==> config.mk <==
export PLATFORM = ihp-sg13g2
export DESIGN_NAME = sd2_ctrl
export DESIGN_NICKNAME = d
export VERILOG_FILES = /design/src/rtl/sd2_pkg.sv /design/src/rtl/sd2_bit_packer.sv /design/src/rtl/sd2_ctrl.sv
export SDC_FILE = /design/constraint.sdc
export NUM_CORES = 1
export LEC_CHECK = 0
export BUFFER_PORTS_ARGS = -buffer_cell sg13g2_buf_2
export CAP_MARGIN = 20
export CORE_UTILIZATION = 49
export DETAILED_ROUTE_END_ITERATION = 10
export GPL_TIMING_DRIVEN = 0
export PLACE_DENSITY = 0.78
export SETUP_SLACK_MARGIN = 0.05
export SLEW_MARGIN = 40
export SYNTH_ARGS = -nofsm -noshare
export SYNTH_HDL_FRONTEND = slang
export SYNTH_SLANG_ARGS = --single-unit
==> constraint.sdc <==
create_clock -name clk -period 1.1 [get_ports clk]
set_clock_uncertainty 0.05 [all_clocks]
set_input_delay 0.055 -clock clk [delete_from_list [all_inputs] [get_ports clk]]
set_output_delay 0.055 -clock clk [all_outputs]
set_load 0.05 [all_outputs]
==> src/rtl/sd2_pkg.sv <==
// ============================================================================
//  Module      : sd2_pkg
//  Description : Shared state encoding, default sizes and counter-width helper
//                for the sd2 sequencer.
//  Revision    : 1.0 - initial release
// ============================================================================
`default_nettype none

package sd2_pkg;

    localparam int c_BW_DEFAULT       = 32;
    localparam int c_OSR_DEFAULT      = 64;
    localparam int c_WORD_W_DEFAULT   = 32;
    localparam int c_OVLD_LEN_DEFAULT = 24;

    typedef enum logic [1:0] {
        IDLE   = 2'd0,
        RUN    = 2'd1,
        STARVE = 2'd2
    } sd2_state_e;

    // Width of a counter that spans 0..n-1, never narrower than one bit.
    function automatic int cnt_w(input int n);
        return (n > 1) ? $clog2(n) : 1;
    endfunction

endpackage

`default_nettype wire

==> src/rtl/sd2_bit_packer.sv <==
// ============================================================================
//  Module      : sd2_bit_packer
//  Description : Packs the modulator bitstream MSB-first into words and
//                presents them on a valid/ready port, flagging dropped words.
//  Revision    : 1.0 - initial release
// ============================================================================
`default_nettype none

module sd2_bit_packer
    import sd2_pkg::*;
#(
    parameter int WORD_W = c_WORD_W_DEFAULT
) (
    input  logic              clk,
    input  logic              rst_n,
    input  logic              i_capture,
    input  logic              i_flush,
    input  logic              i_bs,
    input  logic              i_out_ready,
    output logic [WORD_W-1:0] o_out_data,
    output logic              o_out_valid,
    output logic              o_drop
);

    localparam int CNT_W = cnt_w(WORD_W);
    localparam logic [CNT_W-1:0] c_CNT_LAST = CNT_W'(WORD_W - 1);
    localparam logic [CNT_W-1:0] c_CNT_ONE  = CNT_W'(1);

    logic [WORD_W-2:0] shift_q, shift_d;
    logic [CNT_W-1:0]  cnt_q, cnt_d;
    logic [WORD_W-1:0] data_q, data_d;
    logic              valid_q, valid_d;
    logic [WORD_W-1:0] w_word;
    logic              w_done;

    assign w_word = {shift_q, i_bs};
    assign w_done = i_capture && (cnt_q == c_CNT_LAST);
    // A finished word is lost only if the previous one is still unclaimed.
    assign o_drop = w_done & valid_q & ~i_out_ready;

    always_comb begin
        shift_d = shift_q;
        cnt_d   = cnt_q;
        data_d  = data_q;
        valid_d = valid_q;
        if (i_flush) begin
            cnt_d = '0;
        end else if (i_capture) begin
            shift_d = w_word[WORD_W-2:0];
            cnt_d   = w_done ? '0 : cnt_q + c_CNT_ONE;
        end
        if (valid_q && i_out_ready) begin
            valid_d = 1'b0;
        end
        if (w_done && (!valid_q || i_out_ready)) begin
            data_d  = w_word;
            valid_d = 1'b1;
        end
    end

    always_ff @(posedge clk or negedge rst_n) begin
        if (!rst_n) begin
            shift_q <= '0;
            cnt_q   <= '0;
            data_q  <= '0;
            valid_q <= 1'b0;
        end else begin
            shift_q <= shift_d;
            cnt_q   <= cnt_d;
            data_q  <= data_d;
            valid_q <= valid_d;
        end
    end

    assign o_out_data  = data_q;
    assign o_out_valid = valid_q;

endmodule

`default_nettype wire

==> src/rtl/sd2_ctrl.sv <==
// ============================================================================
//  Module      : sd2_ctrl
//  Description : Sigma-delta sequencer: zero-order-hold of PCM samples for OSR
//                clocks, bitstream packing and sticky status. Overload
//                detection is built only when SD2_CTRL_OVLD_EN is defined.
//  Revision    : 1.0 - initial release
// ============================================================================
`default_nettype none

module sd2_ctrl
    import sd2_pkg::*;
#(
    parameter int BW       = c_BW_DEFAULT,
    parameter int OSR      = c_OSR_DEFAULT,
    parameter int WORD_W   = c_WORD_W_DEFAULT,
    parameter int OVLD_LEN = c_OVLD_LEN_DEFAULT
) (
    input  logic              clk,
    input  logic              rst_n,
    input  logic              en,
    input  logic              clr,
    input  logic [BW-1:0]     in_data,
    input  logic              in_valid,
    output logic              in_ready,
    output logic [BW-1:0]     sd_out,
    input  logic              bs_in,
    output logic [WORD_W-1:0] out_data,
    output logic              out_valid,
    input  logic              out_ready,
    output logic              underrun,
    output logic              overflow,
    output logic              ovld
);

    localparam int PH_W = cnt_w(OSR);
    localparam logic [PH_W-1:0] c_PH_LAST = PH_W'(OSR - 1);
    localparam logic [PH_W-1:0] c_PH_ONE  = PH_W'(1);

    sd2_state_e      state_q, state_d;
    logic [PH_W-1:0] phase_q, phase_d;
    logic [BW-1:0]   sd_out_q, sd_out_d;
    logic            underrun_q, underrun_d;
    logic            overflow_q, overflow_d;
    logic            w_run, w_boundary, w_accept, w_capture, w_flush;
    logic            w_drop, w_underrun_set;

    assign w_run      = (state_q != IDLE);
    assign w_boundary = (state_q == IDLE) || (phase_q == c_PH_LAST);
    assign in_ready   = rst_n & en & w_boundary;
    assign w_accept   = in_ready & in_valid;
    assign w_capture  = en & w_run;
    assign w_flush    = ~en;

    always_comb begin
        state_d        = state_q;
        phase_d        = phase_q;
        sd_out_d       = sd_out_q;
        w_underrun_set = 1'b0;
        if (!en) begin
            state_d  = IDLE;
            phase_d  = '0;
            sd_out_d = '0;
        end else begin
            if (w_run) begin
                phase_d = (phase_q == c_PH_LAST) ? '0 : phase_q + c_PH_ONE;
            end
            if (w_accept) begin
                state_d  = RUN;
                sd_out_d = in_data;
            end else if (w_run && w_boundary) begin
                // Starved frames still last OSR clocks, driving mid-scale.
                state_d        = STARVE;
                sd_out_d       = '0;
                w_underrun_set = 1'b1;
            end
        end
        underrun_d = w_underrun_set | (underrun_q & ~clr);
        overflow_d = w_drop | (overflow_q & ~clr);
    end

    always_ff @(posedge clk or negedge rst_n) begin
        if (!rst_n) begin
            state_q    <= IDLE;
            phase_q    <= '0;
            sd_out_q   <= '0;
            underrun_q <= 1'b0;
            overflow_q <= 1'b0;
        end else begin
            state_q    <= state_d;
            phase_q    <= phase_d;
            sd_out_q   <= sd_out_d;
            underrun_q <= underrun_d;
            overflow_q <= overflow_d;
        end
    end

    sd2_bit_packer #(
        .WORD_W (WORD_W)
    ) u_packer (
        .clk         (clk),
        .rst_n       (rst_n),
        .i_capture   (w_capture),
        .i_flush     (w_flush),
        .i_bs        (bs_in),
        .i_out_ready (out_ready),
        .o_out_data  (out_data),
        .o_out_valid (out_valid),
        .o_drop      (w_drop)
    );

`ifdef SD2_CTRL_OVLD_EN
    localparam int RUN_W = cnt_w(OVLD_LEN + 1);
    localparam logic [RUN_W-1:0] c_RUN_MAX = RUN_W'(OVLD_LEN);
    localparam logic [RUN_W-1:0] c_RUN_ONE = RUN_W'(1);

    logic [RUN_W-1:0] run_q, run_d;
    logic             last_q, last_d;
    logic             ovld_q, ovld_d;
    logic             w_ovld_set;

    always_comb begin
        run_d      = run_q;
        last_d     = last_q;
        w_ovld_set = 1'b0;
        if (!en) begin
            run_d = '0;
        end else if (w_capture) begin
            last_d = bs_in;
            if ((run_q == '0) || (bs_in != last_q)) begin
                run_d = c_RUN_ONE;
            end else if (run_q != c_RUN_MAX) begin
                run_d = run_q + c_RUN_ONE;
            end
            w_ovld_set = (run_d == c_RUN_MAX);
        end
        ovld_d = w_ovld_set | (ovld_q & ~clr);
    end

    always_ff @(posedge clk or negedge rst_n) begin
        if (!rst_n) begin
            run_q  <= '0;
            last_q <= 1'b0;
            ovld_q <= 1'b0;
        end else begin
            run_q  <= run_d;
            last_q <= last_d;
            ovld_q <= ovld_d;
        end
    end

    assign ovld = ovld_q;
`else
    assign ovld = 1'b0;
`endif

    assign sd_out   = sd_out_q;
    assign underrun = underrun_q;
    assign overflow = overflow_q;

endmodule

`default_nettype wire

Word-level counts from Yosys, hierarchy flattened
Cells that the tools add are included.

Add/subtract/negate cells: 2. Eq/ne operators: 5. Mux-type cells: 17. Bitwise gates (word level): 12. Reductions and logical operators: 11.

Operators with widths (count): 32-bit 2-to-1 mux (3); 6-bit 2-to-1 mux (3); 5-bit 2-to-1 mux (3); 1-bit bitwise AND (8); 6-bit by 1-bit adder with 6-bit output, second input constant (1); 6-bit equality test, second input constant (1); 2-bit 2-to-1 mux (3); 5-bit by 1-bit adder with 5-bit output, second input constant (1); 5-bit equality test, second input constant (1); 1-bit 2-to-1 mux (5); 1-bit logical AND (4); 2-bit by 1-bit != test with 1-bit output, second input constant (2); 2-bit nonzero test (2); 3-bit by 1-bit != test with 1-bit output, second input constant (1); 2-bit logical NOT (1); 1-bit logical OR (2); 1-bit inverter (2); 1-bit OR (2); 2-bit AND reduction (1); 1-bit logical NOT (1).

Flip-flop bits (word level): 111. Output and inout bits: 69.

Longest topological paths before layout
Gate-level depths: netlist of run 1.

Word-level depth: 7. Depth in mapped cells: 7. Depth with buffers taken out: 4.

Hierarchy
Synthesis of run 1 repeated with hierarchy kept, for this count alone.

Cell total of the unflattened synthesis: 349. Area total of the unflattened synthesis: 8560.3 um^2.

By module, submodules not included: sd2_bit_packer (times used 1, cells an instance 160, area an instance 4927.9 um^2); sd2_ctrl (times used 1, cells an instance 189, area an instance 3632.4 um^2).

Least setup slack after synthesis of run 1
Ideal clock, no wire load.

Path type: reg-to-reg. From: register u_packer.cnt_q[2]. To: register u_packer.data_q[0], in the netlist u_packer.o_out_data[0]. Arrival: 886 ps. Data required time: 927 ps. Setup slack: 41 ps. Cell stages (with the launch flop): 7. Buffers on the path: 2. Path through: dfrbpq_1 > and4_1 > nand3_1 > nor2b_2 > buf_8 > buf_16 > mux2_1.

Longest elaborated chain between the ends: 3.

RTL lines: start: declaration (RTL line sd2_bit_packer.sv:30) `logic [CNT_W-1:0] cnt_q, cnt_d;`; start signal: assignment (RTL line sd2_bit_packer.sv:69) `cnt_q <= cnt_d;`; 5-bit equality test (RTL line sd2_bit_packer.sv:37) `assign w_done = i_capture && (cnt_q == c_CNT_LAST);`; 1-bit logical AND (RTL line sd2_bit_packer.sv:37); 1-bit logical AND (RTL line sd2_bit_packer.sv:55) `if (w_done && (!valid_q || i_out_ready)) begin`; end signal: assignment (RTL line sd2_bit_packer.sv:70) `data_q <= data_d;`; end: declaration (RTL line sd2_bit_packer.sv:31) `logic [WORD_W-1:0] data_q, data_d;`.

No other way between the ends. A chain may end at the register's enable or synchronous reset.

Worst setup path in the final report of run 1
From: register phase_q[2]. To: register sd_out_q[9], in the netlist sd_out[9].

Longest elaborated chain between the ends: 6. Elaborated cells on any way between the ends: 8. Those cells by class: 2 x eq/ne; 2 x mux; 2 x bitwise; 2 x reduce/logical.

RTL lines: start: declaration (RTL line sd2_ctrl.sv:40) `logic [PH_W-1:0] phase_q, phase_d;`; start signal: assignment (RTL line sd2_ctrl.sv:90) `phase_q <= phase_d;`; 6-bit equality test * (RTL line sd2_ctrl.sv:48) `assign w_boundary = (state_q == IDLE) || (phase_q == c_PH_LAST);`; 1-bit logical OR * (RTL line sd2_ctrl.sv:48); 1-bit bitwise AND (RTL line sd2_ctrl.sv:49) `assign in_ready = rst_n & en & w_boundary;`; 1-bit bitwise AND (RTL line sd2_ctrl.sv:50) `assign w_accept = in_ready & in_valid;`; 32-bit 2-to-1 mux (RTL line sd2_ctrl.sv:67) `if (w_accept) begin`; 32-bit 2-to-1 mux (RTL line sd2_ctrl.sv:59) `if (!en) begin`; end signal: assignment (RTL line sd2_ctrl.sv:91) `sd_out_q <= sd_out_d;`; end: declaration (RTL line sd2_ctrl.sv:41) `logic [BW-1:0] sd_out_q, sd_out_d;`.

Mark *: on every way between the ends. The rest lies on a longest branch, timed or not.

==> impl_metrics.json, run 1 <==
{
  "nets": 668,
  "power.total_mw": 8.812,
  "synth_top_area_share_pct": 63.02,
  "post-place-cells": 541,
  "core_area_mm2": 0.01696,
  "critPathKind": "flop to flop",
  "htreeDepth": 4,
  "cts_inserted_buffers": 17,
  "grt_pass1_vias": 3851,
  "grt_usage_pct": 8.439,
  "synth_cells": 395,
  "hold_violations": 0,
  "drtIter0Drc": 264,
  "clock_sinks": 111,
  "final_core_util_pct": 70.58,
  "worstPathMaxFanout": 8,
  "cts_max_path_buffers": 2,
  "chipWidth_um": 167.7,
  "wl_metal2_um": 9853,
  "cellLeakagePower_nw": 432.1,
  "viasPerCell": 5.802,
  "ys_seq_elements": 111,
  "port_buffers": 105,
  "metal3RoutedLength_um": 7574,
  "seqCellArea_mm2": 0.005454,
  "num_io_pins": 108,
  "wirelength_um": 18230,
  "rows": 34,
  "multi_input_area_mm2": 0.002854,
  "overflow": 0,
  "slowest_delay_ps": 200,
  "synth_area_leaders": "dfrbpq_1 63%, mux2_1 13%, nand2_1 6.1%",
  "yosysSeqAreaShare_pct": 63.02,
  "tightest_slew_ps": 230.2,
  "final_antenna_net_count": 0,
  "min_period_ps": 1201,
  "max_freq_mhz": 832.8,
  "yosys.cell_types.count": 25,
  "vias": 3725,
  "synthToLayoutAreaGrowth_pct": 38.75,
  "num_antenna_cells": 0,
  "root_buffer": "buf_4",
  "clk_pin_slew_ps": 40,
  "status": "finished, violations left",
  "grt_max_degree": 17,
  "finalCritPeriodShare_pct": 109.2,
  "syn_nets": 434,
  "path_cells": "and4_1, a22oi_1, buf_2, buf_8, buf_16, buf_16, or2_1, o21ai_1",
  "endpoint_kind": "flop",
  "cp-start-kind": "flop",
  "cp_common_cell": "buf_16",
  "cap_violations": 0,
  "n_tap_cell": 0,
  "fin_area_mm2": 0.01197,
  "setup_violations": 62,
  "slew_violations": 0,
  "postLayoutSetupSlackWorst_ps": -100.7,
  "rsz0062_at_grt": "true",
  "fin_tns_setup_ps": -3259,
  "grt_pass1_wl_um": 26860,
  "fin_cells": 642,
  "initial_core_util_pct": 50.87,
  "detailed_place_hpwl_um": 12030,
  "place_area_mm2": 0.009883,
  "maxSlewHeadroom_pct": 90.82,
  "synth.avg_cell_area_um2": 21.85,
  "power_density_mw_per_mm2": 736.0,
  "drv_fanout": 1,
  "drive_gt1_share_pct": 29.60,
  "cp_slowest_cell": "dfrbpq_2",
  "min_path_type": "input pin to flop",
  "worst-endpoint-arrival_ps": 1340,
  "place_congestion": 0.5515,
  "insertion_delay_ps": 330,
  "post-place-ws_ps": -893.3,
  "syn_area_mm2": 0.008629,
  "antenna_found_initial": 0,
  "metal4_length_um": 798,
  "drc": 0,
  "die_y_um": 167.7,
  "avgRoutedWirePerCell_um": 28.39,
  "worstPathRequired_ps": 1240,
  "cts_tree": "built",
  "failed_checks": "max-fanout violations, negative setup slack",
  "nFillCells": 679,
  "drt_first_pass_iters": 4,
  "yosysWarnings": 1,
  "die_area_mm2": 0.02813,
  "synth_area_leader_cell": "dfrbpq_1",
  "vdd_ir_drop_max_mv": 9.604,
  "hold_ws_ps": 31.99
}
-- repair_timing --
item / 4_1_cts / 5_1_grt
hold buffers: 40 / 1
cloned: 0 / 0
hold endpoints to repair: 44 / 2
setup buffers: 20 / 17
pin swaps: 6 / 31
gates resized for setup: 55 / 52
endpoints found under the setup margin: 98 / 102
-- routing by layer --
metal | up-vias | global-route usage, % | part of all wire [%]
Metal5 | - | 0 | 0
Metal4 | 0 | 0.3725 | 4.4
Metal3 | 109 | 12.34 | 42
Metal2 | 1725 | 22.25 | 54
Metal1 | 1891 | - | -
-- critical path, delay by kind of cell (launching register included) --
| kind | cells | cell delay, ps |
|---|---|---|
| flip-flops | 1 | 200 |
| AO/OA/AOI/OAI | 2 | 150 |
| buffers and inverters | 4 | 350 |
| AND/OR/NAND/NOR | 2 | 310 |
-- sequential cells by signal, summed over array words and instances, names as in the netlist --
register and flops:
sd_out 32, u_packer.o_out_valid 1, u_packer.cnt_q 5, u_packer.o_out_data 32, state_q 2, u_packer.shift_q 31, underrun 1, phase_q 6
overflow 1
-- final cells by class --
type	count	share of cell area, %
plain buffers	26	4.076
clock buffers	31	4.122
inverters	1	0.04546
flip-flops and latches	111	45.55
repair buffers	215	22.26
clock inverters	1	0.04546
tie cells	1	0.06062
multi-input cells	256	23.84
-- worst paths after layout --
path                       startpoint             endpoint  slack [ps]  depth (start not counted)
max in group asynchronous       rst_n           sd_out[10]         420                          4
setup / recovery           phase_q[2]            sd_out[9]        -100                          8
hold reg to reg              overflow             overflow         250                          2
hold / removal                     en           sd_out[31]          30                          5
min in group asynchronous       rst_n  u_packer.shift_q[8]          70                          2
setup reg to reg           phase_q[2]            sd_out[9]        -100                          8
-- cells by family after synthesis --
kind of cell / count (synthesis) / synth area share, %
xor+xnor: 11 / 1.850
simple gates: 142 / 13.37
flops: 111 / 63.02
compound gates: 40 / 4.310
buf+inv: 27 / 4.121
mux: 63 / 13.25
other cells: 1 / 0.08411
-- where the power goes --
| group | internal, mW | switching (mW) | total (mW) |
|---|---|---|---|
| clock | 1.24 | 0.981 | 2.22 |
| combinational | 0.414 | 0.374 | 0.788 |
| sequential | 5.71 | 0.0872 | 5.80 |
| total | 7.37 | 1.44 | 8.81 |
-- layout by cell type (no fill, tap or decap), types with 2 or more instances in the layout --
cell type	instances
buf_2	118
dfrbpq_1	102
nand2_1	70
mux2_1	63
buf_1	60
dlygate4sd3_1	41
buf_8	40
or2_1	34
o21ai_1	34
nor2_1	14
buf_16	11
dfrbpq_2	9
xor2_1	8
nand3_1	4
and4_1	3
and2_2	3
xnor2_1	3
nand4_1	3
nand2_2	2
a21oi_2	2
nor2b_1	2
nand2b_1	2
inv_1	2
a22oi_1	2
nor2_2	2
a21oi_1	2
buf_4	2
-- synth_stat cells, drive strengths merged --
cell    instances
a21oi           4
a22oi           2
and2            4
and4            3
buf            26
dfrbpq        111
inv             1
mux2           63
nand2          72
nand2b          2
nand3           4
nand4           3
nor2           16
nor2b           3
nor3            1
o21ai          34
or2            34
tielo           1
xnor2           3
xor2            8
(Power assumes the default switching activity.)
==> run 2, diff against run 1 <==
--- a/config.mk
+++ b/config.mk
@@ -7,10 +7,12 @@
 export LEC_CHECK = 0
 export BUFFER_PORTS_ARGS = -buffer_cell sg13g2_buf_2
 export CAP_MARGIN = 20
-export CORE_UTILIZATION = 49
+export CELL_PAD_IN_SITES_DETAIL_PLACEMENT = 0
+export CELL_PAD_IN_SITES_GLOBAL_PLACEMENT = 1
+export CORE_UTILIZATION = 40
 export DETAILED_ROUTE_END_ITERATION = 10
 export GPL_TIMING_DRIVEN = 0
-export PLACE_DENSITY = 0.78
+export PLACE_DENSITY_LB_ADDON = 0.1
 export SETUP_SLACK_MARGIN = 0.05
 export SLEW_MARGIN = 40
 export SYNTH_ARGS = -nofsm -noshare
==> run 2 against run 1 <==
Against the previous run:
- the run still ends with max-fanout violations, negative setup slack unresolved
- clock power up 57%
- power up 14%
- combinational power down 4.1%
- via count down 6.4%
- critical path depth unchanged
- global-route usage down 1.3 points
- wire length down 4.4%
- hold slack worse by 9.8 ps
- die area up 18%
- count of clock-buffer cells in the layout unchanged
- critical path type unchanged
- largest cell class unchanged
- largest power group unchanged
==> impl_metrics.json, run 2 (synthesis results as in run 1) <==
{
  "wirelength_um": 17430,
  "initial_core_util_pct": 41.04,
  "min_period_ps": 1174,
  "finalCritPeriodShare_pct": 106.7,
  "hold-path-cell-count": 4,
  "max_freq_mhz": 851.8,
  "r2r_start": "state_q[1]",
  "htreeDepth": 4,
  "drive_gt1_share_pct": 28.77,
  "slew_violations": 0,
  "avgRoutedWirePerCell_um": 27.10,
  "vias": 3488,
  "setup_violations": 45,
  "cellLeakagePower_nw": 657.3,
  "cp_slowest_cell": "dfrbpq_2",
  "clock_sinks": 111,
  "final_antenna_net_count": 0,
  "maxSlewHeadroom_pct": 90.62,
  "core_area_mm2": 0.02103,
  "path_cells": "or2_1, buf_8, nand3_1, nor2b_2, buf_8, buf_1, buf_8, mux2_1",
  "r2r_slack_ps": -70,
  "power_density_mw_per_mm2": 815.2,
  "postLayoutSetupSlackWorst_ps": -74.02,
  "status": "finished, violations left",
  "min-delay-start": "in_valid",
  "num_antenna_cells": 0,
  "endpoint_kind": "flop",
  "failed_checks": "max-fanout violations, negative setup slack",
  "power.total_mw": 10.06,
  "hold_violations": 0,
  "die_area_mm2": 0.03308,
  "cp-start-kind": "flop",
  "slowest_delay_ps": 180,
  "clockPowerShare_pct": 34.7,
  "rows": 38,
  "critPathKind": "flop to flop",
  "grt_pass1_vias": 3780,
  "overflow": 0,
  "hold_end": "state_q[0]",
  "insertion_delay_ps": 300,
  "port_buffers": 105,
  "drv_fanout": 1,
  "cts_max_path_buffers": 2,
  "grt_pass1_wl_um": 26310,
  "vdd_ir_drop_max_mv": 10.47,
  "multi_input_area_mm2": 0.002852,
  "drt_first_pass_iters": 4,
  "detailed_place_hpwl_um": 12430,
  "worstPathMaxFanout": 5,
  "viasPerCell": 5.425,
  "antenna_found_initial": 0,
  "cp_common_cell": "buf_8",
  "drc": 0,
  "worstPathRequired_ps": 1240,
  "final_common_cell": "buf_2",
  "nets": 669,
  "clk_pin_slew_ps": 30,
  "power_frac_seq_pct": 57.8,
  "rsz0062_at_grt": "true",
  "min_path_type": "input pin to flop",
  "tightest_slew_ps": 235.2,
  "pwr-share-comb_pct": 7.5,
  "reg2reg_depth": 8,
  "p_sw_mw": 1.605,
  "grt_max_degree": 17,
  "synthToLayoutAreaGrowth_pct": 42.96,
  "p_int_mw": 8.451,
  "nFillCells": 1050,
  "chipWidth_um": 181.9,
  "seqCellArea_mm2": 0.005456,
  "worst-endpoint-arrival_ps": 1310,
  "switching_share_pct": 15.96,
  "drtIter0Drc": 153,
  "n_tap_cell": 0,
  "worstReg2RegEnd": "u_packer.o_out_data[15]",
  "cts_tree": "built",
  "num_io_pins": 108,
  "root_buffer": "buf_8",
  "hold_ws_ps": 22.17,
  "grt_usage_pct": 7.123,
  "mostFrequentLayoutCells": "115 x buf_2, 101 x dfrbpq_1, 71 x buf_1, 70 x nand2_1, 63 x mux2_1",
  "die_y_um": 181.9,
  "cts_inserted_buffers": 17,
  "cap_violations": 0,
  "place_congestion": 0.5428
}
-- run 2: cell count changes in the layout (fill, tap and decap cells not counted), moves of 2 or more --
cell           before  now
buf_8              40   15
buf_4               2    4
buf_1              60   71
buf_16             11   32
dlygate4sd3_1      41   36
buf_2             118  115
-- run 2: through the flow --
stage               setup TNS, ps  area (um2)  utilization [%]  worst slack [ps]  instances
finish                      -1571       12340            58.66            -74.02        643
global route                -5702       12340            58.66            -142.0        643
CTS                         -1799       11780            56.04            -70.84        628
detailed placement         -35570        9876            46.96            -698.4        540
global placement          -116060        9585            45.58             -1226        500
floorplan                       0        8633                -             49.30        395
-- run 2: worst max-delay path by stage --
stage | start | end | slack [ps] | depth (start not counted)
4_1_cts | state_q[0] | u_packer.o_out_data[6] | -70 | 8
3_3_place_gp | rst_n | sd_out[7] | -1230 | 7
6_report | state_q[1] | u_packer.o_out_data[15] | -70 | 8
2_1_floorplan | state_q[1] | u_packer.o_out_data[0] | 50 | 7
3_5_place_dp | rst_n | sd_out[13] | -700 | 11
5_1_grt | state_q[0] | u_packer.o_out_data[6] | -140 | 8
-- run 2: worst max-delay path: cells and delay by family (launching register included) --
kind          cells  cell delay, ps
mux               1             140
buf+inv           4             380
simple gates      3             310
flops             1             180
-- run 2: what timing repair did --
item                       4_1_cts  5_1_grt
pin swaps                        8        7
setup buffers                   22       16
hold endpoints to repair        37        1
setup endpoints to repair       95       93
gates resized for setup         58       38
hold buffers                    35        1
-- run 2: area by class of cell --
| cell class | count | share of cell area (%) |
|---|---|---|
| tie cells | 1 | 0.05883 |
| clock inverters | 1 | 0.04412 |
| multi-input cells | 256 | 23.12 |
| inverters | 1 | 0.04412 |
| repair buffers | 216 | 21.36 |
| flip-flops and latches | 111 | 44.23 |
| clock buffers | 31 | 6.898 |
| plain buffers | 26 | 4.251 |
-- run 2: power groups by stage --
| stage | combinational, mW | clock [mW] | sequential [mW] |
|---|---|---|---|
| after global placement | 0.497 | 0 | 5.87 |
| after floorplan | 0.226 | 0 | 5.92 |
| after detailed placement | 0.538 | 0 | 5.86 |
| after global routing | 0.813 | 3.70 | 5.82 |
| after CTS | 0.678 | 3.54 | 5.81 |
| final | 0.756 | 3.49 | 5.81 |
-- run 2: per-layer routing --
metal / routed length, um / track usage (%) / vias to the layer above
Metal1: - / - / 1893
Metal2: 9764 / 18.29 / 1576
Metal3: 7549 / 11.02 / 19
Metal4: 114 / 0 / 0
Metal5: 0 / 0 / -
==> run 3, diff against run 2 <==
--- a/config.mk
+++ b/config.mk
@@ -12,6 +12,7 @@
 export CORE_UTILIZATION = 40
 export DETAILED_ROUTE_END_ITERATION = 10
 export GPL_TIMING_DRIVEN = 0
+export MAX_ROUTING_LAYER = Metal4
 export PLACE_DENSITY_LB_ADDON = 0.1
 export SETUP_SLACK_MARGIN = 0.05
 export SLEW_MARGIN = 40
==> run 3 against run 2 <==
Against the previous run:
- global-route usage is 2.7 points higher
- critical path depth is 1 higher
- critical path type unchanged
- final area is 2.7% lower
- the run still ends with max-fanout violations, negative setup slack unresolved
- sequential cell count stayed put
- non-clock buffer count is 6 lower
- maximum frequency is 4.3% lower
- wire length is 1.0% lower
- via count is 0.17% lower
- power is 0.44% lower
- utilization is 1.6 points lower
- critical endpoint is now u_packer.o_out_data[5]
- highest routed layer unchanged
- cell count is 0.93% lower
- die area stayed put
==> impl_metrics.json, run 3 (synthesis results as in run 1) <==
{
  "status": "finished, violations left",
  "failed_checks": "max-fanout violations, negative setup slack",
  "port_buffers": 105,
  "tightest_slew_ps": 231.8,
  "cp-start-kind": "flop",
  "worst-endpoint-arrival_ps": 1370,
  "cellLeakagePower_nw": 669.0,
  "antenna_found_initial": 0,
  "power_density_mw_per_mm2": 834.3,
  "setup_violations": 77,
  "wl_metal2_um": 9585,
  "postLayoutSetupSlackWorst_ps": -126.5,
  "fin_area_mm2": 0.01200,
  "root_buffer": "buf_8",
  "htreeDepth": 4,
  "wirelength_um": 17250,
  "detailed_place_hpwl_um": 12430,
  "metal3RoutedLength_um": 7498,
  "worstReg2RegEnd": "u_packer.o_out_data[5]",
  "grt_pass1_wl_um": 26340,
  "maxSlewHeadroom_pct": 90.76,
  "hold_violations": 0,
  "grt_usage_pct": 9.838,
  "chipWidth_um": 181.9,
  "num_antenna_cells": 0,
  "cts_tree": "built",
  "path_depth": 9,
  "cts_max_path_buffers": 2,
  "initial_core_util_pct": 41.04,
  "die_y_um": 181.9,
  "final_core_util_pct": 57.07,
  "min_period_ps": 1226,
  "r2r_start": "state_q[1]",
  "r2r_slack_ps": -130,
  "drive_gt1_share_pct": 28.73,
  "worstPathMaxFanout": 8,
  "cp_slowest_cell": "dfrbpq_2",
  "reg2reg_depth": 9,
  "drtIter0Drc": 130,
  "path_cells": "or2_1, buf_8, nand3_1, nor2b_2, buf_8, buf_16, buf_16, buf_1, mux2_1",
  "cts_inserted_buffers": 17,
  "worstPathRequired_ps": 1240,
  "endpoint_kind": "flop",
  "drv_fanout": 1,
  "critPathTopFamily": "buffers and inverters",
  "mostFrequentLayoutCells": "119 x buf_2, 101 x dfrbpq_1, 71 x nand2_1, 66 x buf_1, 63 x mux2_1",
  "min_path_type": "input pin to async pin",
  "insertion_delay_ps": 300,
  "die_area_mm2": 0.03308,
  "vdd_ir_drop_max_mv": 9.494,
  "drt_first_pass_iters": 6,
  "final_common_cell": "buf_2",
  "vias": 3482,
  "final_antenna_net_count": 0,
  "slowest_delay_ps": 180,
  "rows": 38,
  "critPathKind": "flop to flop",
  "power.total_mw": 10.01,
  "n_tap_cell": 0,
  "finalCritPeriodShare_pct": 111.5,
  "grt_max_degree": 17,
  "avgRoutedWirePerCell_um": 27.07,
  "num_io_pins": 108,
  "rsz0062_at_grt": "true",
  "cap_violations": 0,
  "place_congestion": 0.6776,
  "post-place-cells": 540,
  "path_buf_inv": 5,
  "slew_violations": 0,
  "nets": 663,
  "metal4_length_um": 160,
  "overflow": 0,
  "synthToLayoutAreaGrowth_pct": 39.07,
  "hold_ws_ps": 30.64,
  "grt_pass1_vias": 3791,
  "viasPerCell": 5.466,
  "max_freq_mhz": 815.3,
  "clock_sinks": 111,
  "clk_pin_slew_ps": 30,
  "core_area_mm2": 0.02103,
  "drc": 0,
  "place_area_mm2": 0.009876,
  "fin_cells": 637
}
-- run 3: where the power goes --
| part | internal, mW | switching (mW) | total, mW |
|---|---|---|---|
| Sequential | 5.72 | 0.0840 | 5.81 |
| Combinational | 0.368 | 0.343 | 0.711 |
| Clock | 2.32 | 1.17 | 3.49 |
-- run 3: how the worst max path moves through the flow --
stage                    start                      to
detailed placement       rst_n              sd_out[13]
CTS                 state_q[0]  u_packer.o_out_data[6]
global placement         rst_n               sd_out[7]
finish              state_q[1]  u_packer.o_out_data[5]
global route        state_q[0]  u_packer.o_out_data[6]
floorplan           state_q[1]  u_packer.o_out_data[0]
-- run 3: layout make-up --
class | count | area [um2]
Timing Repair Buffer | 210 | 2397
Multi-Input combinational cell | 256 | 2849
Tie cell | 1 | 7.258
Buffer | 26 | 430.0
Clock buffer | 31 | 851.0
Fill cell | 1076 | 9028
Clock inverter | 1 | 5.443
Sequential cell | 111 | 5456
Inverter | 1 | 5.443
-- run 3: per-stage QoR --
step                setup WS (ps)  TNS (ps)
floorplan                   49.30         0
global placement            -1226   -116060
detailed placement         -698.4    -35570
CTS                        -70.84     -1799
global route               -142.9     -7321
finish                     -126.5     -3565
-- run 3: timing repair --
action | 4_1_cts | 5_1_grt
endpoints found under the setup margin | 95 | 94
endpoints found under the hold margin | 37 | 1
gates cloned | 0 | 0
hold buffers | 35 | 1
pin swaps | 8 | 9
gates resized for setup | 58 | 22
setup buffers | 22 | 11
-- run 3: layer usage --
| metal | global-route usage (%) | vias up | part of all wire [%] |
|---|---|---|---|
| Metal1 | - | 1882 | - |
| Metal2 | 18.04 | 1565 | 56 |
| Metal3 | 11.09 | 35 | 43 |
| Metal4 | 0 | 0 | 0.93 |
| Metal5 | - | - | 0 |
